**src/rtl/sdf_r2_stage_pkg.sv**
```systemverilog
// rtl/sdf_r2_stage_pkg.sv - shared FFT constants, complex sample type and per-stage delay helper
package sdf_r2_stage_pkg;

    localparam int FFT_N  = 64;
    localparam int FFT_DW = 18;

    typedef struct packed {
        logic signed [FFT_DW-1:0] re;
        logic signed [FFT_DW-1:0] im;
    } cplx_t;

    // Delay-line depth of SDF stage s in an FFT_N-point pipeline.
    function automatic int stage_delay(input int stage);
        return FFT_N >> (stage + 1);
    endfunction

endpackage

```
**src/rtl/Butterfly.sv**
```systemverilog
// rtl/Butterfly.sv - radix-2 complex butterfly, wrap-around arithmetic, outputs zero when disabled
module Butterfly #(
    parameter int DATA_WIDTH = 18
) (
    input  logic                         en,
    input  logic signed [DATA_WIDTH-1:0] in1_r,
    input  logic signed [DATA_WIDTH-1:0] in1_i,
    input  logic signed [DATA_WIDTH-1:0] in2_r,
    input  logic signed [DATA_WIDTH-1:0] in2_i,
    output logic signed [DATA_WIDTH-1:0] sum_r,
    output logic signed [DATA_WIDTH-1:0] sum_i,
    output logic signed [DATA_WIDTH-1:0] diff_r,
    output logic signed [DATA_WIDTH-1:0] diff_i
);

    always_comb begin
        sum_r  = '0;
        sum_i  = '0;
        diff_r = '0;
        diff_i = '0;
        if (en) begin
            sum_r  = in1_r + in2_r;
            sum_i  = in1_i + in2_i;
            diff_r = in1_r - in2_r;
            diff_i = in1_i - in2_i;
        end
    end

endmodule

```
**src/rtl/sdf_r2_stage_delay_line.sv**
```systemverilog
// rtl/sdf_r2_stage_delay_line.sv - DELAY-deep circular buffer; head is the word written DELAY writes ago
module sdf_delay_line #(
    parameter int DELAY = 32,
    parameter int WIDTH = 36
) (
    input  logic             clk,
    input  logic             rst,
    input  logic             wr_en,
    input  logic [WIDTH-1:0] wr_data,
    output logic [WIDTH-1:0] head
);

    localparam int PTR_W = (DELAY > 1) ? $clog2(DELAY) : 1;

    logic [WIDTH-1:0] mem_q [DELAY];
    logic [PTR_W-1:0] ptr_q;
    logic [PTR_W-1:0] ptr_d;

    always_comb begin
        ptr_d = ptr_q;
        if (wr_en) begin
            ptr_d = (ptr_q == PTR_W'(DELAY - 1)) ? '0 : ptr_q + PTR_W'(1);
        end
    end

    always_ff @(posedge clk or negedge rst) begin
        if (!rst) begin
            ptr_q <= '0;
        end else begin
            ptr_q <= ptr_d;
        end
    end

    // Storage is deliberately unreset; the stage's primed gating hides stale words.
    always_ff @(posedge clk) begin
        if (wr_en) begin
            mem_q[ptr_q] <= wr_data;
        end
    end

    assign head = mem_q[ptr_q];

endmodule

```
**src/rtl/sdf_r2_stage.sv**
```systemverilog
// rtl/sdf_r2_stage.sv - radix-2 single-path delay-feedback FFT stage with per-sample output index
module sdf_r2_stage
    import sdf_r2_stage_pkg::*;
#(
    parameter int DATA_WIDTH = 18,
    parameter int DELAY      = stage_delay(0),
    parameter int CNT_W      = (DELAY > 1) ? $clog2(2 * DELAY) : 1
) (
    input  logic                         clk,
    input  logic                         rst,
    input  logic                         in_valid,
    input  logic signed [DATA_WIDTH-1:0] in_r,
    input  logic signed [DATA_WIDTH-1:0] in_i,
    output logic                         out_valid,
    output logic signed [DATA_WIDTH-1:0] out_r,
    output logic signed [DATA_WIDTH-1:0] out_i,
    output logic [CNT_W-1:0]             out_idx
);

    logic [CNT_W-1:0]             cnt_q, cnt_d;
    logic                         primed_q, primed_d;
    logic                         out_valid_q, out_valid_d;
    logic signed [DATA_WIDTH-1:0] out_r_q, out_r_d;
    logic signed [DATA_WIDTH-1:0] out_i_q, out_i_d;
    logic [CNT_W-1:0]             out_idx_q, out_idx_d;

    logic                         phase_b;
    logic                         bf_en;
    logic [2*DATA_WIDTH-1:0]      head;
    logic [2*DATA_WIDTH-1:0]      wr_data;
    logic signed [DATA_WIDTH-1:0] head_r, head_i;
    logic signed [DATA_WIDTH-1:0] sum_r, sum_i, diff_r, diff_i;

    // 2*DELAY is a power of two, so the counter MSB is exactly the phase-B decode.
    assign phase_b = cnt_q[CNT_W-1];
    assign bf_en   = in_valid & phase_b;
    assign head_r  = head[2*DATA_WIDTH-1:DATA_WIDTH];
    assign head_i  = head[DATA_WIDTH-1:0];
    assign wr_data = phase_b ? {diff_r, diff_i} : {in_r, in_i};

    sdf_delay_line #(
        .DELAY (DELAY),
        .WIDTH (2 * DATA_WIDTH)
    ) u_delay_line (
        .clk     (clk),
        .rst     (rst),
        .wr_en   (in_valid),
        .wr_data (wr_data),
        .head    (head)
    );

    Butterfly #(
        .DATA_WIDTH (DATA_WIDTH)
    ) u_butterfly (
        .en     (bf_en),
        .in1_r  (head_r),
        .in1_i  (head_i),
        .in2_r  (in_r),
        .in2_i  (in_i),
        .sum_r  (sum_r),
        .sum_i  (sum_i),
        .diff_r (diff_r),
        .diff_i (diff_i)
    );

    always_comb begin
        cnt_d       = cnt_q;
        primed_d    = primed_q;
        out_valid_d = in_valid & (phase_b | primed_q);
        out_r_d     = out_r_q;
        out_i_d     = out_i_q;
        out_idx_d   = out_idx_q;
        if (in_valid) begin
            cnt_d = cnt_q + CNT_W'(1);
            if (&cnt_q) begin
                primed_d = 1'b1;
            end
        end
        // Only valid outputs load the register, so stale delay-line words never appear.
        if (out_valid_d) begin
            if (phase_b) begin
                out_r_d   = sum_r;
                out_i_d   = sum_i;
                out_idx_d = cnt_q - CNT_W'(DELAY);
            end else begin
                out_r_d   = head_r;
                out_i_d   = head_i;
                out_idx_d = cnt_q + CNT_W'(DELAY);
            end
        end
    end

    always_ff @(posedge clk or negedge rst) begin
        if (!rst) begin
            cnt_q       <= '0;
            primed_q    <= 1'b0;
            out_valid_q <= 1'b0;
            out_r_q     <= '0;
            out_i_q     <= '0;
            out_idx_q   <= '0;
        end else begin
            cnt_q       <= cnt_d;
            primed_q    <= primed_d;
            out_valid_q <= out_valid_d;
            out_r_q     <= out_r_d;
            out_i_q     <= out_i_d;
            out_idx_q   <= out_idx_d;
        end
    end

    assign out_valid = out_valid_q;
    assign out_r     = out_r_q;
    assign out_i     = out_i_q;
    assign out_idx   = out_idx_q;

endmodule

```
**config.mk**
```make
export PLATFORM = asap7
export DESIGN_NAME = sdf_r2_stage
export DESIGN_NICKNAME = d
export VERILOG_FILES = /design/src/rtl/sdf_r2_stage_pkg.sv /design/src/rtl/Butterfly.sv /design/src/rtl/sdf_r2_stage_delay_line.sv /design/src/rtl/sdf_r2_stage.sv
export SDC_FILE = /design/constraint.sdc
export NUM_CORES = 1
export LEC_CHECK = 0
export ABC_AREA = 1
export ABC_CLOCK_PERIOD_IN_PS = 580
export BUFFER_PORTS_ARGS = -buffer_cell BUFx4_ASAP7_75t_R
export CAP_MARGIN = 20
export CORE_MARGIN = 1
export CORE_UTILIZATION = 40
export CORNER = BC
export DETAILED_ROUTE_END_ITERATION = 8
export SYNTH_ARGS = -nofsm -noshare
export SYNTH_HDL_FRONTEND = slang
export SYNTH_SLANG_ARGS = --single-unit
```
**constraint.sdc**
```tcl
# times in ps, capacitances in fF
create_clock -name clk -period 580 [get_ports clk]
set_clock_uncertainty 15 [all_clocks]
set_input_delay 116 -clock clk [delete_from_list [all_inputs] [get_ports clk]]
set_output_delay 116 -clock clk [all_outputs]
set_load 2 [all_outputs]
```
==> flow_metrics.tcl, run 1 <==
set metrics [dict create \
    outcome "finished clean" \
    grt_max_degree 61 \
    cp-start-kind "flop" \
    track_usage 0.106 \
    synthArstFlopShare 0.0456 \
    route.detailed.drc 0 \
    reg2reg_slack_ps 18 \
    ys_warn_count 1 \
    min_path_type "reg -> reg" \
    drt_iter0_markers 967 \
    dieArea_mm2 0.00249 \
    grt_pass1_wl_mm 32.5 \
    die_y_um 49.9 \
    ir_worst_vdd_v 0.00724 \
    dp_slack_ps 38.1 \
    multi_input_area_um2 461 \
    end_kind "flop" \
    layout.nets 7263 \
    slew_viol_final 0 \
    hold_violations 0 \
    p_leak_nw 555 \
    ctsLongestPathBuffers 3 \
    ant_nets 0 \
    ys.flop_type "DFFHQNx1" \
    place.port_buffers 81 \
    core_area_mm2 0.00229 \
    cts-htree-levels 2 \
    yosysTopAreaCell "DFFHQNx1" \
    wl_m3_mm 11.0 \
    required_ps 626 \
    cts_inserted_buffers 61 \
    synth_top_area_share 0.366 \
    wire_per_inst_um 2.90 \
    stdcell_count 7714 \
    reg2reg_to "u_delay_line.mem_q[25][11]" \
    post-route-period-util 0.968 \
    worst_slew_pin_slew_ps 263 \
    m2_length_mm 9.26 \
    drive_gt1_frac 0.110 \
    worstSkewPairLatency_ps 87 \
    post_synth.cell_area_avg_um2 0.125 \
    syn-cell-area_um2 917 \
    slew_headroom 0.180 \
    crit_end "u_delay_line.mem_q[25][11]" \
    crit_start "u_delay_line.ptr_q[1]" \
    synth_cell_types 38 \
    ctsResizeCount 0 \
    overflow 0 \
    timing.fmax_mhz 1780 \
    cap_viol_max_count 0 \
    rr_worst_depth 19 \
    ys_ff_latch 1207 \
    crit_type "reg -> reg" \
    cts_sinks 1207 \
    root_buffer "BUFx16f" \
    setup_viol 0 \
    cellPowerDensity_mw_per_mm2 22500 \
    worstPathMaxFanout 23 \
    synth_area_leaders "DFFHQNx1 (37%), AOI21x1 (13%), NOR2x1 (12%)" \
    gp_congestion 0.585 \
    rsz0062_at_grt "no" \
    wl_mm 22.4 \
    arrival_ps 607 \
    cts_hold_buf 0 \
    viasPerCell 7.93 \
    tns_ps 0 \
    io_pins 82 \
    ys_seq_area_frac 0.389 \
    start_util 0.401 \
    cts_tree "built" \
    synthTopCellsByCount "NOR2x1 (1257), INVx1 (1247), DFFHQNx1 (1152), AOI21x1 (996), AO21x1 (466)" \
    vias 61168 \
    synthCells 7339 \
    worstReg2RegStart "u_delay_line.ptr_q[1]" \
    period_needed_ps 562 \
    grt_pass1_vias 52920 \
    synthToLayoutAreaGrowth_pct 4.21 \
    synth.most_common_cell "NOR2x1" \
    die_w_um 49.9 \
    diodes 0 \
    firstDrtPassIters 4 \
    path_clk_slew_ps 17 \
    placedCellCount 7599 \
    wl_m4_mm 1.82 \
    fin_ws_ps 18.3 \
    regArea_um2 357 \
    row_count 177 \
    hpwl_mm 15.1 \
    fillerInstances 11092 \
]
-- worst max-delay path, stage by stage, from the launching register on --
cell and delay, ps:
DFFASRHQNx1 74, NOR2x2 21, BUFx6f 23, BUFx3 38, AOI22x1 21, AOI21x1 12, NOR2x1 16, NAND2x1 22
INVx1 16, NAND2x1 23, NOR2x1 19, NOR2x1 29, NOR2x1 15, AOI21x1 19, OAI21x1 19, AND2x2 22
OAI21x1 10, AOI21x1 15, BUFx3 25, AOI21x1 19
-- how the worst min path moves through the flow --
stage	start	end	slack [ps]	cells after the start
after detailed placement	primed_q	primed_q	22	1
after global placement	primed_q	primed_q	22	1
after CTS	rst	out_i[14]	18	1
after global routing	primed_q	primed_q	23	1
after floorplan	primed_q	primed_q	21	1
final	primed_q	primed_q	23	1
-- sequential cells by signal, summed over array words and instances, names as in the netlist --
name / cells
cnt_q: 6
out_i: 18
out_idx: 6
out_r: 18
out_valid: 1
primed_q: 1
u_delay_line.mem_q: 1152
u_delay_line.ptr_q: 5
-- area by class of cell --
cell class	count	area share
multi-input combinational	4331	0.482
sequential	1207	0.373
inverter	1260	0.0579
timing repair buffer	305	0.0343
clock buffer	90	0.0332
tap	443	0.0135
clock inverter	23	0.00304
tie	55	0.00252
-- cell usage in the layout, fill, tap and decap left out, drive strengths merged --
master        n
TIEHI        55
AO22        270
MAJ          29
OA22          2
NAND2       266
XNOR2         5
INV        1280
AOI22       257
FA            3
DFFHQN     1152
XOR2         82
OR2           6
NOR2       1265
OA21         18
OR4           2
OAI22        61
OR3           1
DFFASRHQN    55
AO221        16
CKINVDC       3
BUF         395
AOI21       996
NAND3        19
AO21        466
NOR3          7
OAI21       343
AND2        206
AND3         11
-- metal layers --
layer	share of wire	vias to the layer above	global-route usage
M1	-	23089	-
M2	0.41	34922	0.263
M3	0.49	2931	0.220
M4	0.081	226	0.0164
M5	0.014	0	0.0115
M6	0	0	0
M7	0	-	0
-- stage by stage --
step	cell area [um2]	hold slack (ps)	power, mW	util
floorplan	919	20.9	17.1	-
global placement	920	22.3	18.6	0.403
detailed placement	920	22.3	18.7	0.403
CTS	955	18.4	21.5	0.418
global route	955	23.3	22.2	0.418
finish	955	22.5	21.5	0.418
-- power by group --
part           switching (mW)  internal [mW]  total, mW  leakage, nW
Sequential              0.547           5.80       6.35          186
Combinational            7.98           4.30       12.3          335
Clock                    1.18           1.67       2.85         34.3
Total                    9.71           11.8       21.5          555
-- cell families after synthesis --
kind of cell	synth area share
compound gates	0.309
buf+inv	0.109
simple gates	0.173
flops	0.389
xor+xnor	0.0152
fa+ha+maj	0.00482
other cells	0.0000477
-- what timing repair did --
item,CTS,global route
endpoints found under the setup margin,0,4
hold endpoints to repair,0,0
setup buffers,0,2
(Power assumes the default switching activity.)
==> run 2: changes to the inputs <==
Settings changed: CORE_UTILIZATION 40 to 63, PLACE_DENSITY set to 0.82, RECOVER_POWER set to 50.
==> flow_metrics.tcl, run 2 (synthesized netlist as in run 1, its figures left out) <==
set metrics [dict create \
    io_pins 82 \
    final_common_cell "NOR2x1" \
    grt_max_degree 57 \
    route.detailed.drc 0 \
    drt_iter0_markers 1096 \
    cap_viol_max_count 0 \
    dp_slack_ps 44.2 \
    placedCellCount 7493 \
    setup_viol 0 \
    overflow 0 \
    post-route-period-util 0.986 \
    place.port_buffers 81 \
    arrival_ps 625 \
    track_usage 0.144 \
    hpwl_mm 13.1 \
    hp-start "primed_q" \
    path_delay_family "buffers and inverters" \
    reg2reg_slack_ps 8 \
    grt_util_m4 0.0256 \
    firstDrtPassIters 4 \
    period_needed_ps 572 \
    ctsLongestPathBuffers 3 \
    outcome "finished clean" \
    ant_nets 0 \
    gp_congestion 0.590 \
    required_ps 633 \
    largest_register_ffs 1152 \
    worstPathMaxFanout 34 \
    stdcell_count 7603 \
    hold_violations 0 \
    rsz0062_at_grt "no" \
    reg2reg_to "u_delay_line.mem_q[22][15]" \
    crit_start "u_delay_line.ptr_q[1]" \
    synthToLayoutAreaGrowth_pct 2.65 \
    tns_ps 0 \
    cts_inserted_buffers 59 \
    timing.fmax_mhz 1750 \
    whs_ps 23.1 \
    final_cell_mix "NOR2x1 (1257), INVx1 (1248), DFFHQNx1 (1152)" \
    p_leak_nw 540 \
    grt_pass1_wl_mm 29.7 \
    worstSkewPairLatency_ps 90 \
    ir_worst_vdd_v 0.00985 \
    busiest_layer "M2" \
    layout.nets 7245 \
    min_path_type "reg -> reg" \
    crit_chain "BUFx3 > AND2x6 > BUFx2 > BUFx2 > AO22x1 > OAI21x1 > NAND2x1 > NOR2x1 > NAND2x1 > XOR2x2 > NOR2x1 > NAND2x1 > INVx1 > NAND2x1 > INVx1 > NAND2x1 > NAND3x1 > AOI21x1 > BUFx2 > AOI21x1" \
    row_count 140 \
    cp-start-kind "flop" \
    rr_worst_depth 20 \
    grt_pass1_vias 53870 \
    critPathMaxStageDelay_ps 56 \
    cts_setup_buffers 0 \
    slew_viol_final 0 \
    cts-htree-levels 2 \
    die_y_um 40.1 \
    die_w_um 40.1 \
    vias 60251 \
    ctsResizeCount 0 \
    cts_hold_buf 0 \
    core_area_mm2 0.00144 \
    wl_mm 19.6 \
    diodes 0 \
    wire_per_inst_um 2.58 \
    worst-path-stages 20 \
    largest-register "u_delay_line.mem_q" \
    path_buf_inv 6 \
    use_m3 0.314 \
    fin_ws_ps 7.97 \
    worst_slew_pin_slew_ps 263 \
    viasPerCell 7.92 \
    path_clk_slew_ps 14 \
    cts_tree "built" \
    cts_sinks 1207 \
    root_buffer "BUFx8" \
    cp_common_cell "NAND2x1" \
    worstReg2RegStart "u_delay_line.ptr_q[1]" \
    drive_gt1_frac 0.107 \
    end_kind "flop" \
    slew_headroom 0.179 \
    cellPowerDensity_mw_per_mm2 22100 \
    start_util 0.637 \
    dieArea_mm2 0.00161 \
    crit_end "u_delay_line.mem_q[22][15]" \
    slowest_stage "DFFASRHQNx1" \
    use_m2 0.329 \
    crit_type "reg -> reg" \
]
==> run 2: cell types whose count changed in the layout (fill, tap and decap cells not counted), moves of 2 or more <==
| cell | delta |
|---|---|
| BUFx16f | +51 |
| BUFx2 | +43 |
| BUFx24 | -56 |
| BUFx3 | -22 |
| BUFx4 | -3 |
| BUFx4f | +7 |
| BUFx6f | -30 |
| BUFx8 | +5 |
| CKINVDCx8 | +2 |
| INVx3 | -7 |
| INVx5 | -5 |
==> run 2: worst min path at each step <==
stage | end | depth (start not counted)
final | primed_q | 1
after detailed placement | primed_q | 1
after floorplan | primed_q | 1
after global placement | primed_q | 1
after CTS | out_r[15] | 1
after global routing | primed_q | 1
==> run 2: report_power, final <==
part | switching [mW] | internal [mW] | leakage [nW]
logic | 7.84 | 4.23 | 328
clock network | 1.12 | 1.23 | 25.6
registers | 0.540 | 5.80 | 186
==> run 2: per-stage QoR <==
stage / power [mW] / instance area (um2) / utilization
finish: 20.8 / 941 / 0.654
global route: 21.4 / 941 / 0.654
CTS: 20.8 / 943 / 0.655
detailed placement: 18.5 / 916 / 0.636
global placement: 18.4 / 916 / 0.636
floorplan: 17.1 / 919 / -
==> run 2: layer usage <==
layer	vias up	wire [um]
M1	23052	-
M2	33277	6680
M3	3608	10100
M4	312	2300
M5	2	563
M6	0	0
M7	-	0
==> run 2: cell type report <==
| cell class | count | area (um2) |
|---|---|---|
| inverter | 1260 | 55.3 |
| multi-input combinational | 4331 | 460 |
| tie | 55 | 2.41 |
| fill | 7002 | 498 |
| clock inverter | 10 | 1.62 |
| clock buffer | 100 | 25.3 |
| sequential | 1207 | 357 |
| tap | 351 | 10.2 |
| timing repair buffer | 289 | 29.0 |
==> run 2: worst register-to-register path: stages, from the launching register on <==
cell	delay (ps)
DFFASRHQNx1	56
BUFx3	41
AND2x6	45
BUFx2	51
BUFx2	38
AO22x1	29
OAI21x1	9
NAND2x1	13
NOR2x1	10
NAND2x1	26
XOR2x2	39
NOR2x1	15
NAND2x1	12
INVx1	10
NAND2x1	11
INVx1	10
NAND2x1	11
NAND3x1	14
AOI21x1	13
BUFx2	37
AOI21x1	53
